### src/rtl/mux_scan_nx1.sv
// Registered N:1 channel multiplexer with direct select or masked round-robin scan,
// presenting one sample at a time behind a valid/ready handshake.
module mux_scan_nx1 #(
  parameter int unsigned WIDTH    = 1,
  parameter int unsigned CHANNELS = 8,
  parameter int unsigned SEL_W    = $clog2(CHANNELS)
) (
  input  logic                      clk,
  input  logic                      rst,
  input  logic [CHANNELS*WIDTH-1:0] in_bus,
  input  logic                      en,
  input  logic                      mode,
  input  logic [SEL_W-1:0]          sel,
  input  logic [CHANNELS-1:0]       ch_mask,
  input  logic                      out_ready,
  output logic                      out_valid,
  output logic [WIDTH-1:0]          out_data,
  output logic [SEL_W-1:0]          out_ch,
  output logic                      out_last,
  output logic                      sel_err
);

  typedef enum logic [1:0] {IDLE, RUN, DRAIN} state_e;

  state_e             state_q, state_d;
  logic [SEL_W-1:0]   ptr_q, ptr_d;
  logic               out_valid_q, out_valid_d;
  logic [WIDTH-1:0]   out_data_q, out_data_d;
  logic [SEL_W-1:0]   out_ch_q, out_ch_d;
  logic               out_last_q, out_last_d;
  logic               sel_err_q, sel_err_d;

  logic               scan_hit_c;
  logic [SEL_W-1:0]   scan_ch_c;
  logic [SEL_W-1:0]   high_ch_c;
  logic [WIDTH-1:0]   scan_data_c;
  logic [WIDTH-1:0]   dir_data_c;
  logic               sel_ok_c;
  logic               load_c;
  logic [SEL_W:0]     sum_c;
  logic [SEL_W-1:0]   idx_c;

  // First enabled channel at or after ptr (wrapping at CHANNELS) and highest enabled channel.
  always_comb begin
    scan_hit_c = 1'b0;
    scan_ch_c  = '0;
    high_ch_c  = '0;
    sum_c      = '0;
    idx_c      = '0;
    for (int unsigned i = 0; i < CHANNELS; i++) begin
      sum_c = {1'b0, ptr_q} + (SEL_W+1)'(i);
      if (sum_c >= (SEL_W+1)'(CHANNELS)) sum_c = sum_c - (SEL_W+1)'(CHANNELS);
      idx_c = sum_c[SEL_W-1:0];
      if (!scan_hit_c && ch_mask[idx_c]) begin
        scan_hit_c = 1'b1;
        scan_ch_c  = idx_c;
      end
      if (ch_mask[i]) high_ch_c = SEL_W'(i);
    end
  end

  // Channel data muxes; out-of-range direct select yields zero.
  always_comb begin
    scan_data_c = '0;
    dir_data_c  = '0;
    for (int unsigned i = 0; i < CHANNELS; i++) begin
      if (scan_ch_c == SEL_W'(i)) scan_data_c = in_bus[i*WIDTH +: WIDTH];
      if (sel == SEL_W'(i))       dir_data_c  = in_bus[i*WIDTH +: WIDTH];
    end
  end

  assign sel_ok_c = (32'(sel) < 32'(CHANNELS));
  assign load_c   = (state_q == RUN) && en && (!out_valid_q || out_ready) && (!mode || scan_hit_c);

  // Next-state and output-register logic.
  always_comb begin
    state_d     = state_q;
    ptr_d       = ptr_q;
    out_valid_d = out_valid_q;
    out_data_d  = out_data_q;
    out_ch_d    = out_ch_q;
    out_last_d  = out_last_q;
    sel_err_d   = sel_err_q;

    unique case (state_q)
      IDLE:    if (en) state_d = RUN;
      RUN:     if (!en) state_d = (out_valid_q && !out_ready) ? DRAIN : IDLE;
      DRAIN:   if (out_ready) state_d = IDLE;
      default: state_d = IDLE;
    endcase

    if (load_c) begin
      out_valid_d = 1'b1;
      if (mode) begin
        out_data_d = scan_data_c;
        out_ch_d   = scan_ch_c;
        out_last_d = (scan_ch_c == high_ch_c);
        sel_err_d  = 1'b0;
        ptr_d      = (scan_ch_c == SEL_W'(CHANNELS-1)) ? '0 : scan_ch_c + SEL_W'(1);
      end else begin
        out_data_d = dir_data_c;
        out_ch_d   = sel;
        out_last_d = 1'b0;
        sel_err_d  = !sel_ok_c;
      end
    end else if (out_valid_q && out_ready) begin
      out_valid_d = 1'b0;
    end
  end

  always_ff @(posedge clk) begin
    if (rst) begin
      state_q     <= IDLE;
      ptr_q       <= '0;
      out_valid_q <= 1'b0;
      out_data_q  <= '0;
      out_ch_q    <= '0;
      out_last_q  <= 1'b0;
      sel_err_q   <= 1'b0;
    end else begin
      state_q     <= state_d;
      ptr_q       <= ptr_d;
      out_valid_q <= out_valid_d;
      out_data_q  <= out_data_d;
      out_ch_q    <= out_ch_d;
      out_last_q  <= out_last_d;
      sel_err_q   <= sel_err_d;
    end
  end

  assign out_valid = out_valid_q;
  assign out_data  = out_data_q;
  assign out_ch    = out_ch_q;
  assign out_last  = out_last_q;
  assign sel_err   = sel_err_q;

endmodule

### config.mk
export PLATFORM = asap7
export DESIGN_NAME = mux_scan_nx1
export DESIGN_NICKNAME = d
export VERILOG_FILES = /design/src/rtl/mux_scan_nx1.sv
export SDC_FILE = /design/constraint.sdc
export NUM_CORES = 1
export LEC_CHECK = 0
export BUFFER_PORTS_ARGS = -buffer_cell BUFx2_ASAP7_75t_R
export CAP_MARGIN = 20
export CORE_AREA = 0.8 0.8 7.9 8.1
export CORNER = BC
export CTS_CLUSTER_DIAMETER = 30
export DETAILED_ROUTE_END_ITERATION = 16
export DIE_AREA = 0 0 8.7 8.9
export PLACE_DENSITY = 0.89
export SYNTH_ARGS = -nofsm -noshare
export SYNTH_HDL_FRONTEND = slang
export SYNTH_SLANG_ARGS = --single-unit
### constraint.sdc
# times in ps, capacitances in fF
create_clock -name clk -period 450 [get_ports clk]
set_input_delay 135 -clock clk [delete_from_list [all_inputs] [get_ports clk]]
set_output_delay 135 -clock clk [all_outputs]
set_load 2 [all_outputs]
### asap7_excerpts/config.mk
# Excerpt of asap7/config.mk
# A value set with ?= is a default, which the design's own settings replace.
export DONT_USE_CELLS          = *x1p*_ASAP7* *xp*_ASAP7*
export DONT_USE_CELLS          += SDF* ICG*
export PLACE_DENSITY ?= 0.60
export MIN_ROUTING_LAYER       ?= M2
export MIN_CLK_ROUTING_LAYER   ?= M4
export MAX_ROUTING_LAYER       ?= M7
### asap7_excerpts/tech.lef
# Excerpt of asap7/lef/asap7_tech_1x_201209.lef
LAYER M2
  TYPE ROUTING ;
  DIRECTION HORIZONTAL ;
  WIDTH 0.018 ;
  PITCH 0.045 0.036 ;
END M2
LAYER M3
  TYPE ROUTING ;
  DIRECTION VERTICAL ;
  PITCH 0.036 ;
  WIDTH 0.018 ;
END M3
LAYER M4
  TYPE ROUTING ;
  DIRECTION HORIZONTAL ;
  PITCH 0.048 ;
  WIDTH 0.024 ;
END M4
LAYER M5
  TYPE ROUTING ;
  DIRECTION VERTICAL ;
  PITCH 0.048 ;
  WIDTH 0.024 ;
END M5
LAYER M6
  TYPE ROUTING ;
  DIRECTION HORIZONTAL ;
  PITCH 0.064 ;
  WIDTH 0.032 ;
END M6
LAYER M7
  TYPE ROUTING ;
  DIRECTION VERTICAL ;
  PITCH 0.064 ;
  WIDTH 0.032 ;
  TYPE ROUTING ;
  DIRECTION VERTICAL ;
END M7
# Excerpt of asap7/lef/asap7sc7p5t_28_R_1x_220121a.lef
SITE asap7sc7p5t
  CLASS CORE ;
  SIZE 0.054 BY 0.270 ;
END asap7sc7p5t
### asap7_excerpts/setRC.tcl
# Excerpt of asap7/setRC.tcl
# Resistance in kohm and capacitance in fF, per um of wire. Final timing uses extracted values instead.
set_layer_rc -layer M2 -resistance 4.62311E-02 -capacitance 1.84542E-01
set_layer_rc -layer M3 -resistance 3.63251E-02 -capacitance 1.53955E-01
set_layer_rc -layer M4 -resistance 2.03083E-02 -capacitance 1.89434E-01
set_layer_rc -layer M5 -resistance 1.93005E-02 -capacitance 1.71593E-01
set_layer_rc -layer M6 -resistance 1.18619E-02 -capacitance 1.76146E-01
set_layer_rc -layer M7 -resistance 1.25311E-02 -capacitance 1.47030E-01
set_wire_rc -signal -resistance 3.23151E-02 -capacitance 1.73323E-01
set_wire_rc -clock -resistance 5.13971E-02 -capacitance 1.44549E-01
### asap7_excerpts/cells.lib
/* An excerpt, not the whole library; the values are those that the flow read. It holds, for a
   selection of cell families, the type with the most total area after synthesis of the first run.
   Some cells of the worst setup path after layout of the first run are included. Delay tables are
   given for some arcs of that path. All files have the units and conditions of the first.
   Everything else is left out. */
/* asap7/lib/NLDM/asap7sc7p5t_AO_RVT_FF_nldm_211120.lib.gz */
library (asap7sc7p5t_AO_RVT_FF_nldm_211120) {
  delay_model : table_lookup;
  capacitive_load_unit (1,ff);
  leakage_power_unit : "1pW";
  time_unit : "1ps";
  voltage_unit : "1V";
  nom_temperature : 0;
  nom_voltage : 0.77;
  operating_conditions (PVT_0P77V_0C) {
    process : 1;
    temperature : 0;
    voltage : 0.77;
  }
  cell (AO21x1_ASAP7_75t_R) {
    area : 0.08748;
    leakage_power () {
      value : 82.0151;
    }
    pin (Y) {
      direction : output;
      function : "(A1 * A2) + (B)";
    }
    pin (A1) {
      direction : input;
      capacitance : 0.620008;
    }
    pin (A2) {
      direction : input;
      capacitance : 0.634173;
    }
    pin (B) {
      direction : input;
      capacitance : 0.634463;
    }
  }
}
/* asap7/lib/NLDM/asap7sc7p5t_INVBUF_RVT_FF_nldm_220122.lib.gz */
library (asap7sc7p5t_INVBUF_RVT_FF_nldm_211120) {
  lu_table_template (delay_template_7x7_x1) {
    variable_1 : input_net_transition;
    variable_2 : total_output_net_capacitance;
  }
  cell (INVx1_ASAP7_75t_R) {
    area : 0.04374;
    pin (Y) {
      direction : output;
      function : "!A";
      timing () {
        related_pin : "A";
        timing_sense : negative_unate;
        timing_type : combinational;
        cell_rise (delay_template_7x7_x1) {
          index_1 ("5, 10, 20, 40, 80, 160, 320");
          index_2 ("0.72, 1.44, 2.88, 5.76, 11.52, 23.04, 46.08");
          values ( \
            "5.14806, 7.10554, 10.9386, 18.4988, 33.611, 63.8098, 124.057", \
            "6.61307, 8.77241, 12.5882, 20.1878, 35.2695, 65.3812, 125.717", \
            "8.68634, 11.5546, 16.0743, 23.6779, 38.7117, 68.7532, 129.057", \
            "11.5826, 15.3862, 21.4407, 30.6086, 45.8807, 76.0423, 136.01", \
            "15.5679, 20.7902, 28.861, 41.2033, 59.6935, 89.9615, 149.886", \
            "21.3729, 28.3053, 39.0587, 55.8996, 80.5968, 117.616, 178.899", \
            "30.1036, 39.2435, 53.6985, 75.924, 109.691, 159.007, 233.942" \
          );
        }
      }
    }
    pin (A) {
      direction : input;
      capacitance : 0.683716;
    }
  }
}
/* asap7/lib/NLDM/asap7sc7p5t_OA_RVT_FF_nldm_211120.lib.gz */
library (asap7sc7p5t_OA_RVT_FF_nldm_211120) {
  cell (OA211x2_ASAP7_75t_R) {
    area : 0.11664;
    leakage_power () {
      value : 109.87;
    }
    pin (Y) {
      direction : output;
      function : "(A1 * B * C) + (A2 * B * C)";
    }
    pin (A1) {
      direction : input;
      capacitance : 0.541166;
    }
    pin (A2) {
      direction : input;
      capacitance : 0.570419;
    }
    pin (B) {
      direction : input;
      capacitance : 0.437017;
    }
    pin (C) {
      direction : input;
      capacitance : 0.447261;
    }
  }
}
/* asap7/lib/NLDM/asap7sc7p5t_SIMPLE_RVT_FF_nldm_211120.lib.gz */
library (asap7sc7p5t_SIMPLE_RVT_FF_nldm_250407) {
  lu_table_template (delay_template_7x7) {
    variable_1 : input_net_transition;
    variable_2 : total_output_net_capacitance;
  }
  cell (NAND2x1_ASAP7_75t_R) {
    area : 0.08748;
    cell_leakage_power : 73.0228;
    leakage_power () {
      value : 73.0228;
    }
    pin (Y) {
      direction : output;
      function : "(!A) + (!B)";
      timing () {
        related_pin : "B";
        timing_sense : negative_unate;
        timing_type : combinational;
        cell_fall (delay_template_7x7) {
          index_1 ("5, 10, 20, 40, 80, 160, 320");
          index_2 ("0.72, 1.44, 2.88, 5.76, 11.52, 23.04, 46.08");
          values ( \
            "5.07962, 6.60964, 9.56679, 15.401, 26.994, 50.1675, 96.4414", \
            "6.2146, 8.04685, 11.0664, 16.9149, 28.5445, 51.6913, 98.0291", \
            "7.52647, 9.95867, 13.8238, 19.9753, 31.6101, 54.7895, 101.113", \
            "9.01385, 12.2779, 17.3905, 25.3686, 37.7962, 60.9974, 107.375", \
            "10.4924, 14.7092, 21.5665, 32.2384, 48.427, 73.4517, 119.847", \
            "11.2839, 16.9624, 26.0131, 40.2937, 61.8858, 94.5008, 144.766", \
            "10.0819, 17.6799, 29.8127, 48.5209, 77.6413, 121.129, 186.739" \
          );
        }
      }
    }
    pin (A) {
      direction : input;
      capacitance : 1.07898;
    }
    pin (B) {
      direction : input;
      capacitance : 1.08055;
    }
  }
}
/* asap7/lib/NLDM/asap7sc7p5t_SEQ_RVT_FF_nldm_220123.lib */
library (asap7sc7p5t_SEQ_RVT_FF_nldm_220123) {
  cell (DFFHQNx1_ASAP7_75t_R) {
    area : 0.2916;
    leakage_power () {
      value : 150.698;
    }
    pin (QN) {
      direction : output;
      function : "IQN";
    }
    pin (CLK) {
      direction : input;
      capacitance : 0.52201;
    }
    pin (D) {
      direction : input;
      capacitance : 0.62135;
    }
    ff (IQN,IQNN) {
      clocked_on : "CLK";
      next_state : "!D";
    }
  }
}
The excerpt's cells in the synthesized netlist of the first run
{ "synth_cell_usage": {"columns": ["cell_type", "n", "area_um2"], "rows": [
  ["DFFHQNx1", 11, 3.208],
  ["OA211x2", 26, 3.033],
  ["NAND2x1", 22, 1.925],
  ["AO21x1", 20, 1.750],
  ["INVx1", 31, 1.356],
  ["types not in the excerpt (31)", 132, 15.178],
  ["all cells", 242, 26.448]
]} }

Slew, load and delay along the final worst setup path of the first run
Loads are pin plus wire capacitance. Wire resistance can move a delay away from a plain table lookup.
{ "layout_launch": {"kind": "input to register", "input_arrival_ps": 135.0} }
{ "layout_arcs": {"columns": ["cell_type", "pins", "edges", "input_wire_delay_ps", "in_slew_ps", "output_load_fF", "cell_delay_ps", "t_out_ps"], "rows": [
  ["BUFx2", "A -> Y", "fall -> fall", 0.0, 0.1, 4.40, 15.7, 150.7],
  ["INVx1", "A -> Y", "fall -> rise", 0.5, 15.1, 2.90, 14.4, 165.6],
  ["OA21x2", "A2 -> Y", "rise -> rise", 0.2, 20.8, 3.68, 23.1, 188.8],
  ["AOI211x1", "A2 -> Y", "rise -> fall", 0.4, 16.8, 2.79, 23.6, 212.8],
  ["OR4x1", "D -> Y", "fall -> fall", 0.1, 43.0, 3.52, 39.8, 252.6],
  ["OR3x2", "A -> Y", "fall -> fall", 0.3, 25.0, 4.50, 33.6, 286.5],
  ["OAI21x1", "A1 -> Y", "fall -> rise", 0.4, 18.9, 4.51, 21.7, 308.6],
  ["NAND2x1", "B -> Y", "rise -> fall", 0.1, 33.2, 7.24, 26.3, 335.1],
  ["AO21x1", "A2 -> Y", "fall -> fall", 0.3, 40.4, 1.15, 22.5, 357.9],
  ["OA221x2", "A1 -> Y", "fall -> fall", 0.1, 10.0, 1.11, 26.8, 384.8],
  ["OA221x2", "A2 -> Y", "fall -> fall", 0.1, 9.1, 0.71, 26.3, 411.2]
]} }
{ "layout_path_end": {"arrival_time_ps": 411.3, "t_required_ps": 477.5, "slack_ps": 66.3} }

==> out/results.tsv, run 1 <==
stage	metric	value	unit
logic_synthesis	yosysTopAreaCellShare	12.1	%
placed_design	place_ws	32.8	ps
cts	cts_tree	built	
layout	final_util	56.9	%
layout	multi_input_area	20.5	um2
cts	path_clk_slew	15	ps
floorplan	num_rows	27	
placed_design	port_buffers	29	
routing	totalWireLength	524	um
logic_synthesis	yosys_warnings	1	
routing	drt_iter0_drc	54	
routing	wl_m3	286	um
layout	nets	290	
placed_design	dp_cells	315	
sta	slew-limit-headroom	74.1	%
cts	hold_buffers	0	
logic_synthesis	synth.distinct_cells	36	
setup_path	cp.arrival	411	ps
cts	htreeDepth	1	
layout	nFillCells	255	
logic_synthesis	synth.cell_area	26.4	um2
setup_path	worst_path_max_delay_cell	OR4x1	
flow_run	maxCapViolCount	0	
setup_path	timing.critical_path.cells	BUFx2, INVx1, OA21x2, AOI211x1, OR4x1, OR3x2, OAI21x1, NAND2x1, AO21x1, OA221x2, OA221x2	
floorplan	initial_core_util	51.3	%
routing	postRouteAntennaNets	0	
sta	holdWs	40.7	ps
layout	synthToLayoutAreaGrowth	11.0	%
cts	cts_buffers	3	
cts	cts_setup_buffers	0	
grt	grt_pass1_wl	867	um
grt	grt_max_degree	37	
layout	final_area	29.4	um2
setup_path	path_max_fanout	8	
routing	drt-pass1-iter-count	3	
routing	wl_per_cell	1.64	um
logic_synthesis	ys_seq_area_share	12.1	%
setup_path	start_kind	input port	
setup_path	crit_type	in2reg	
routing	wl_m4	40	um
floorplan	die_width	8.70	um
layout	drive_above_1_share	43.0	%
setup_path	path_common_cell	OA221x2	
sta	fin_skew	1.49	ps
pwr	p_per_area	5430	nW/um2
logic_synthesis	synth.avg_cell_area	0.109	um2
run_status	status	finished, final reports clean	
sta	setup_viol	0	
sta	slew_violations	0	
cts	clockBufferDepth	2	
logic_synthesis	yosys.area.top_type	DFFHQNx1	
sta	setup_tns	0	ps
grt	overflow	0	
logic_synthesis	synthTopCellsByArea	DFFHQNx1, OA211x2, NAND2x1	
grt	grt_usage	8.38	%
sta	max_freq	2.61	GHz
sta	hold_viol	0	
logic_synthesis	synth-seq-cells	11	
setup_path	required	478	ps
setup_path	end_kind	flop	
floorplan	pin_count	31	
layout	seq_area	3.21	um2
pwr	p_leak	18.7	nW
logic_synthesis	synthesis.nets	266	
logic_synthesis	syn_inst	242	
sta	setup_slack	66.3	ps
cts	insertion_delay	29	ps
pwr	worst_ir_drop_vdd	982	uV
sta	min_period	384	ps
hold_path	holdCritPathClass	reg2reg	
sta	rsz0062_at_grt	no	
placed_design	placedInstanceArea	29.1	um2
setup_path	slowest_delay	40	ps
layout	diodes	0	
cts	numClockSinks	11	
grt	grt_pass1_vias	2140	
routing	drcViolationCount	0	
routing	via_count	2282	
sta	period_share	85.3	%
pwr	power.total	0.159	mW
placed_design	dpl.hpwl	443	um
sta	tightestPinTransition	82.9	ps
cts	clockRootBuffer	BUFx2	
floorplan	core	51.6	um2
floorplan	die_h	8.90	um
floorplan	die_area	77.4	um2
placed_design	gp_congestion	0.528	
routing	wl_m2	182	um
routing	post_drt_via_cell_ratio	7.15	
layout	fin_cells	319	
cts	cts_resized	0	
-- layer usage --
| metal | GRT usage [%] | share of wire, % |
|---|---|---|
| M6 | 0 | 0 |
| M7 | 0 | 0 |
| M4 | 0.847 | 7.6 |
| M2 | 17.1 | 35 |
| M3 | 19.7 | 55 |
| M5 | 2.14 | 2.9 |
-- report_power, final --
part           leakage [nW]  total, mW  switching, mW  internal [mW]
clock                 0.174     0.0240         0.0122         0.0118
combinational          16.7     0.0958         0.0491         0.0466
sequential             1.80     0.0397       0.000929         0.0388
total                  18.7      0.159         0.0622         0.0972
-- final cells by class --
| cell class | instances | share of cell area [%] |
|---|---|---|
| inverter | 31 | 4.62 |
| timing repair buffer | 32 | 8.09 |
| tap | 54 | 5.36 |
| multi-input combinational | 186 | 69.9 |
| sequential | 11 | 10.9 |
| clock buffer | 4 | 0.993 |
| tie | 1 | 0.149 |
-- path summary, 6_finish.rpt --
check | slack (ps) | to | cells past startpoint | start
setup / recovery | 66 | out_data$_SDFFE_PP0P_ | 11 | ch_mask[7]
hold / removal | 41 | out_ch[0]$_SDFFE_PP0P_ | 1 | out_ch[0]$_SDFFE_PP0P_
setup reg to reg | 95 | out_data$_SDFFE_PP0P_ | 11 | ptr_q[0]$_SDFFE_PP0P_
hold reg to reg | 41 | out_ch[0]$_SDFFE_PP0P_ | 1 | out_ch[0]$_SDFFE_PP0P_
-- cells in the mapped netlist --
| cell | count |
|---|---|
| AND4x1 | 1 |
| AND5x1 | 1 |
| OA31x2 | 1 |
| XOR2x2 | 1 |
| NAND2x1 | 22 |
| XNOR2x2 | 7 |
| BUFx3 | 3 |
| OR3x2 | 1 |
| OA221x2 | 3 |
| NOR2x1 | 6 |
| AO32x1 | 1 |
| NOR3x1 | 3 |
| DFFHQNx1 | 11 |
| OR4x1 | 11 |
| BUFx2 | 7 |
| AOI22x1 | 2 |
| OA211x2 | 26 |
| INVx1 | 31 |
| OR3x1 | 14 |
| BUFx12f | 1 |
| XNOR2x1 | 1 |
| AND3x2 | 1 |
| OR5x1 | 2 |
| NAND2x2 | 3 |
| OA21x2 | 13 |
| AOI21x1 | 5 |
| AO221x1 | 3 |
| AO222x2 | 2 |
| AOI211x1 | 7 |
| AO21x1 | 20 |
| OR2x2 | 9 |
| AND2x2 | 11 |
| OAI21x1 | 4 |
| BUFx6f | 2 |
| AND3x1 | 5 |
| TIELOx1 | 1 |
-- critical path: cells and delay by family --
kind / cells / cell delay [ps]
AO/OA/AOI/OAI: 6 / 144
buffers and inverters: 2 / 30
AND/OR/NAND/NOR: 3 / 100
-- flip-flops by register name (all words and copies together) (netlist names) --
signal     count
out_ch         3
ptr_q          3
out_valid      1
out_data       1
out_last       1
state_q        2
-- cell usage in the layout, fill, tap and decap left out, types with 9 or more instances in the layout --
| cell type | instances |
|---|---|
| NAND2x1 | 22 |
| AND2x2 | 11 |
| OR3x1 | 14 |
| DFFHQNx1 | 11 |
| OA21x2 | 13 |
| INVx1 | 31 |
| AO21x1 | 20 |
| OR2x2 | 9 |
| OA211x2 | 26 |
| OR4x1 | 11 |
| BUFx2 | 33 |
-- cell families (layout without fill, tap and decap cells) --
group                     after synthesis  count (layout)  share of synthesized area, %
AOI/OAI and AO/OA                      87              87                          39.7
xor gates and xnor gates                9               9                          5.51
buffers and inverters                  44              67                          10.1
DFF                                    11              11                          12.1
other                                   1               1                         0.165
and+or+nand+nor                        90              90                          32.4
Power figures use the tool's default switching activity.
==> run 2, diff against run 1 <==
ABC_AREA = 1   (was default)
CORE_AREA = 0.8 0.8 8.8 9   (was 0.8 0.8 7.9 8.1)
DIE_AREA = 0 0 9.6 9.8   (was 0 0 8.7 8.9)
PLACE_DENSITY = 0.86   (was 0.89)
==> run 2 against run 1 <==
First-iteration DRC count decreased by 81%; largest power group unchanged; clock skew increased by 0.31 ps; non-clock buffer count decreased by 1; worst hold slack better by 4.6 ps; power up 18%; via count up 6.7%; setup slack better by 3.8 ps; count of clock-buffer cells in the layout did not move; die area increased by 22%; sequential power is 3% higher.
==> out/results.tsv, run 2 <==
stage	metric	value	unit	change
run_status	status	finished, final reports clean		
cts	htreeDepth	1		unchanged
placed_design	port_buffers	29		unchanged
cts	insertion_delay	30	ps	about the same
routing	via_count	2434		+6.7%
grt	overflow	0		unchanged
placed_design	place_ws	37.0	ps	+4.16 ps
layout	nFillCells	341		+34%
routing	drcViolationCount	0		unchanged
setup_path	cp.arrival	400	ps	-11 ps
grt	grt_pass1_wl	1020	um	+17%
setup_path	path_max_fanout	6		-2
placed_design	placedInstanceArea	35.9	um2	+24%
setup_path	crit_type	in2reg		
layout	nets	351		+21%
placed_design	gp_congestion	0.547		+3.5%
routing	drt-pass1-iter-count	3		unchanged
sta	slew_violations	0		unchanged
floorplan	initial_core_util	51.2	%	-0.11 points
grt	grt_pass1_vias	2411		+13%
sta	setup_tns	0	ps	unchanged
pwr	p_leak	22.3	nW	+20%
floorplan	num_rows	30		+11%
pwr	pwr-share-clk	13.1	%	-1.9 points
routing	postRouteAntennaNets	0		unchanged
pwr	p_int	0.0958	mW	-1.4%
logic_synthesis	yosys.area.top_type	NAND2x1		
logic_synthesis	ys.flop_type	DFFHQNx1		
grt	grt_usage	8.06	%	-0.32 points
routing	totalWireLength	587	um	+12%
setup_path	worst_path_max_delay_cell	OR4x1		
flow_run	maxCapViolCount	0		unchanged
hold_path	hold_end	state_q[0]$_SDFFE_PP0P_		
pwr	p_per_area	5180	nW/um2	-4.5%
logic_synthesis	synthesis.nets	323		+21%
sta	max_freq	2.63	GHz	+1.0%
sta	rsz0062_at_grt	no		
pwr	switching_share	48.9	%	+9.9 points
cts	clockRootBuffer	BUFx2		
logic_synthesis	synth-seq-cells	11		unchanged
logic_synthesis	synthTopCellsByArea	NAND2x1, AOI21x1, NOR2x1		
setup_path	slowest_delay	28	ps	-11 ps
setup_path	startpoint	ch_mask[3]		
sta	setup_viol	0		unchanged
floorplan	pin_count	31		unchanged
logic_synthesis	yosysMostFrequentCell	NAND2x1		
cts	cts_setup_buffers	0		unchanged
pwr	power.total	0.188	mW	+18%
logic_synthesis	ys_seq_area_share	9.75	%	-2.4 points
routing	post_drt_via_cell_ratio	6.31		-12%
hold_path	holdPathStages	1		unchanged
pwr	power_switching	0.0918	mW	+48%
setup_path	reg2regPathDepth	16		+5
setup_path	r2r-end	out_last$_SDFFE_PP0P_		
cts	cts_resized	0		unchanged
logic_synthesis	yosysTopAreaCellShare	12.0	%	-0.17 points
layout	final_area	36.2	um2	+23%
sta	min_period	380	ps	-3.80 ps
layout	drive_above_1_share	29.1	%	-14 points
setup_path	path_common_cell	NAND2x1		
sta	tightestPinTransition	103	ps	+19.8 ps
cts	numClockSinks	11		unchanged
logic_synthesis	async_reset_ff_share	0	%	unchanged
hold_path	holdCritPathClass	reg2reg		
floorplan	core	64.3	um2	+25%
floorplan	die_area	94.1	um2	+22%
layout	diodes	0		unchanged
routing	wl_per_cell	1.52	um	-7.4%
pwr	p_seq_share	21.7	%	-3.2 points
floorplan	die_h	9.80	um	+10%
layout	mostFrequentLayoutCells	NAND2x1, NOR2x1, INVx1		
logic_synthesis	synth.avg_cell_area	0.110	um2	+0.70%
logic_synthesis	synth.distinct_cells	39		+8.3%
sta	hold_viol	0		unchanged
hold_path	hold_path_startpoint	state_q[1]$_SDFFE_PP0P_		
logic_synthesis	yosys_warnings	1		unchanged
setup_path	r2r-start	ptr_q[0]$_SDFFE_PP0P_		
cts	clockBufferDepth	2		unchanged
floorplan	die_width	9.60	um	+10%
cts	hold_buffers	0		unchanged
cts	cts_buffers	3		unchanged
pwr	comb_power_share	65.2	%	+5.1 points
setup_path	reg2reg_slack	71	ps	-24 ps
layout	synthToLayoutAreaGrowth	10.0	%	
routing	drt_iter0_drc	10		-81%
logic_synthesis	syn_inst	299		+24%
sta	period_share	84.4	%	-0.84 points
logic_synthesis	synth.cell_area	32.9	um2	+24%
grt	grt_max_degree	20		-46%
cts	cts_tree	built		
layout	final_common_cell	NAND2x1		
sta	holdWs	45.3	ps	+4.58 ps
setup_path	required	470	ps	-7 ps
setup_path	timing.critical_path.cells	BUFx2, NAND2x1, AOI21x1, INVx1, NAND2x1, NAND2x1, AND2x2, INVx2, NOR3x2, NAND3x1, NOR2x1, NOR2x2, NAND2x2, XOR2x1, OR4x1, AOI21x1		
sta	slew-limit-headroom	67.9	%	-6.2 points
setup_path	start_kind	input port		
logic_synthesis	yosys-top-cells-count	NAND2x1, NOR2x1, INVx1		
cts	path_clk_slew	15	ps	about the same
sta	fin_skew	1.79	ps	+0.307 ps
placed_design	dpl.hpwl	515	um	+16%
pwr	worst_ir_drop_vdd	1080	uV	+10%
sta	setup_slack	70.1	ps	+3.80 ps
setup_path	end_kind	flop		
## run 2: stage by stage
stage | instances | util [%]
floorplan | 299 | -
global placement | 382 | 55.9
detailed placement | 382 | 55.9
CTS | 386 | 56.3
global route | 386 | 56.3
finish | 386 | 56.3
## run 2: kinds of logic after synthesis
logic type,count (synthesis),synth area share [%]
DFF,11,9.75
and+or+nand+nor,137,45.4
other,1,0.133
xor gates and xnor gates,10,4.92
AOI/OAI and AO/OA,88,29.8
buffers and inverters,52,9.97
## run 2: final cells by class
cell class                 instances  area [um2]  area share, %
tie                                1      0.0437          0.121
clock buffer                       4       0.292          0.805
tap                               60        1.75           4.83
timing repair buffer              31        2.41           6.65
inverter                          44        2.13           5.88
sequential                        11        3.21           8.86
multi-input combinational        235        26.4           72.9
## run 2: how the worst max path moves through the flow
stage	depth (start not counted)	end	slack (ps)
after floorplan	15	out_last$_SDFFE_PP0P_	79
after global placement	16	out_last$_SDFFE_PP0P_	42
after detailed placement	16	out_last$_SDFFE_PP0P_	37
after CTS	16	out_last$_SDFFE_PP0P_	72
after global routing	16	out_last$_SDFFE_PP0P_	60
final	16	out_last$_SDFFE_PP0P_	70
## run 2: per-layer routing
| layer | global-route usage (%) | part of all wire [%] | routed length [um] | vias up |
|---|---|---|---|---|
| M7 | 0 | 0 | 0 | - |
| M3 | 17.7 | 54 | 318 | 107 |
| M2 | 18.4 | 36 | 214 | 1279 |
| M5 | 1.33 | 2.6 | 15 | 0 |
| M4 | 0.985 | 6.8 | 40 | 25 |
| M1 | - | - | - | 1023 |
| M6 | 0 | 0 | 0 | 0 |
## run 2: critical path: cells and delay by family
family / cells / cell delay, ps
XOR/XNOR: 1 / 21
AND/OR/NAND/NOR: 10 / 167
buffers and inverters: 3 / 48
AO/OA/AOI/OAI: 2 / 24
## run 2: power groups by stage
stage	clock [mW]	combinational [mW]	sequential, mW
after detailed placement	0	0.122	0.0420
after global routing	0.0259	0.128	0.0409
final	0.0245	0.122	0.0408
after CTS	0.0246	0.123	0.0408
after floorplan	0	0.108	0.0404
after global placement	0	0.121	0.0420
==> run 3, diff against run 2 <==
ABC_AREA = 0   (was 1)
CORE_AREA = 0.8 0.8 7.9 8.1   (was 0.8 0.8 8.8 9)
DIE_AREA = 0 0 8.7 8.9   (was 0 0 9.6 9.8)
PLACE_DENSITY = 0.89   (was 0.86)
clock period = 350 ps   (was 450 ps; I/O delays follow)
==> run 3 against run 2 <==
Via count shrank 0.70%; count of clock-buffer cells in the layout did not move; flip-flop and latch count unchanged; non-clock buffer count rose by 32; combinational power rose by 19%; sequential share of layout area rose by 1.1 points; wire length decreased by 0.85%; clock skew is 0.29 ps lower; power up 21%; critical path type is now reg2reg.
==> out/results.tsv, run 3 (synthesis results as in run 1) <==
stage	metric	value	unit	change
sta	holdWs	41.0	ps	-4.27 ps
sta	min_period	338	ps	
hold_path	hold_end	out_ch[0]$_SDFFE_PP0P_		
placed_design	dp_cells	346		-9.4%
setup_path	reg2regPathDepth	12		-4
cts	insertion_delay	30	ps	about the same
floorplan	die_h	8.90	um	-9.2%
hold_path	holdCritPathClass	reg2reg		
sta	slew_violations	0		unchanged
floorplan	pin_count	31		unchanged
layout	fin_cells	350		-9.3%
sta	tightestPinTransition	62.4	ps	-40.3 ps
setup_path	cp.arrival	366	ps	-34 ps
routing	drt-pass1-iter-count	4		+1
routing	wl_m2	203	um	-5.1%
cts	hold_buffers	0		unchanged
pwr	p_per_area	7060	nW/um2	+36%
setup_path	crit_type	reg2reg		
pwr	worst_ir_drop_vdd	1270	uV	+18%
sta	slew-limit-headroom	80.5	%	+13 points
cts	cts_resized	0		unchanged
grt	overflow	0		unchanged
run_status	status	finished, final reports clean		
routing	via_count	2417		-0.70%
cts	cts_tree	built		
cts	clockRootBuffer	BUFx2		
pwr	power.total	0.228	mW	+21%
layout	final_common_cell	BUFx2		
floorplan	initial_core_util	51.3	%	+0.11 points
routing	postRouteAntennaNets	0		unchanged
cts	cts_setup_buffers	0		unchanged
floorplan	num_rows	27		-10%
sta	fin_skew	1.51	ps	-0.286 ps
hold_path	hold_path_startpoint	out_ch[0]$_SDFFE_PP0P_		
sta	setup_tns	0	ps	unchanged
layout	nFillCells	275		-19%
routing	wl_m3	313	um	-1.6%
routing	wl_m4	45	um	+13%
layout	mostFrequentLayoutCells	BUFx2, BUFx3, INVx1		
hold_path	holdPathStages	1		unchanged
setup_path	r2r-end	out_data$_SDFFE_PP0P_		
floorplan	die_width	8.70	um	-9.4%
sta	max_freq	2.96	GHz	
cts	clockBufferDepth	2		unchanged
flow_run	maxCapViolCount	0		unchanged
pwr	p_leak	21.8	nW	-2.3%
routing	totalWireLength	582	um	-0.85%
setup_path	r2r-start	ptr_q[0]$_SDFFE_PP0P_		
sta	setup_slack	12.1	ps	-58.0 ps
floorplan	core	51.6	um2	-20%
cts	numClockSinks	11		unchanged
setup_path	start_kind	flop		
cts	path_clk_slew	16	ps	about the same
cts	htreeDepth	1		unchanged
grt	grt_max_degree	37		+85%
layout	synthToLayoutAreaGrowth	22.0	%	
routing	drcViolationCount	0		unchanged
cts	cts_buffers	3		unchanged
placed_design	gp_congestion	0.547		unchanged
placed_design	dpl.hpwl	499	um	-3.1%
setup_path	end_kind	flop		
setup_path	required	378	ps	-92 ps
grt	grt_pass1_wl	974	um	-4.0%
layout	drive_above_1_share	49.3	%	+20 points
placed_design	place_ws	-18.5	ps	-55.4 ps
routing	drt_iter0_drc	66		+56
sta	rsz0062_at_grt	no		
routing	post_drt_via_cell_ratio	6.91		+9.5%
layout	nets	321		-8.5%
placed_design	port_buffers	29		unchanged
grt	grt_pass1_vias	2380		-1.3%
grt	grt_usage	9.42	%	+1.4 points
layout	diodes	0		unchanged
sta	period_share	96.6	%	
setup_path	reg2reg_slack	12	ps	-59 ps
sta	setup_viol	0		unchanged
floorplan	die_area	77.4	um2	-18%
routing	wl_per_cell	1.66	um	+9.3%
setup_path	path_max_fanout	36		+30
sta	hold_viol	0		unchanged
## run 3: worst max-delay path by stage
stage,from,end,slack [ps],cells past startpoint
finish,ptr_q[0]$_SDFFE_PP0P_,out_data$_SDFFE_PP0P_,12,12
global placement,ch_mask[5],out_data$_SDFFE_PP0P_,-16,13
CTS,ch_mask[5],out_data$_SDFFE_PP0P_,18,12
global route,ptr_q[1]$_SDFFE_PP0P_,out_data$_SDFFE_PP0P_,8,12
floorplan,ch_mask[0],out_data$_SDFFE_PP0P_,-2,11
detailed placement,ch_mask[5],out_data$_SDFFE_PP0P_,-18,12
## run 3: power by group
| part | switching, mW | internal, mW |
|---|---|---|
| Clock | 0.0165 | 0.0152 |
| Combinational | 0.0686 | 0.0765 |
| Sequential | 0.00118 | 0.0498 |
## run 3: critical path: stages, from the launching register on
cell and delay, ps:
DFFHQNx1 39, BUFx6f 21, OR2x2 31, XNOR2x2 25, NOR3x1 16, OR4x1 36
OR3x2 34, BUFx3 16, OA31x2 19, AND2x2 17, OR2x2 17, OA221x2 22
OA221x2 26
## run 3: final cells by class
class                      instances  area (um2)  area share [%]
clock buffer                       4       0.292           0.904
timing repair buffer              63        5.26            16.3
tap                               54        1.57            4.88
sequential                        11        3.21            9.94
multi-input combinational        186        20.5            63.6
tie                                1      0.0437           0.136
inverter                          31        1.37            4.25
## run 3: layer usage
| metal | track usage [%] | part of all wire [%] | vias up |
|---|---|---|---|
| M1 | - | - | 986 |
| M2 | 19.1 | 35 | 1261 |
| M3 | 22.2 | 54 | 137 |
| M4 | 0.741 | 7.7 | 33 |
| M5 | 2.65 | 3.4 | 0 |
| M6 | 0 | 0 | 0 |
| M7 | 0 | 0 | - |
## run 3: per-stage QoR
step	utilization, %	area [um2]
5_1_grt	62.6	32.3
4_1_cts	62.6	32.3
3_5_place_dp	62.0	32.0
6_report	62.6	32.3
2_1_floorplan	-	26.5
3_3_place_gp	62.0	32.0
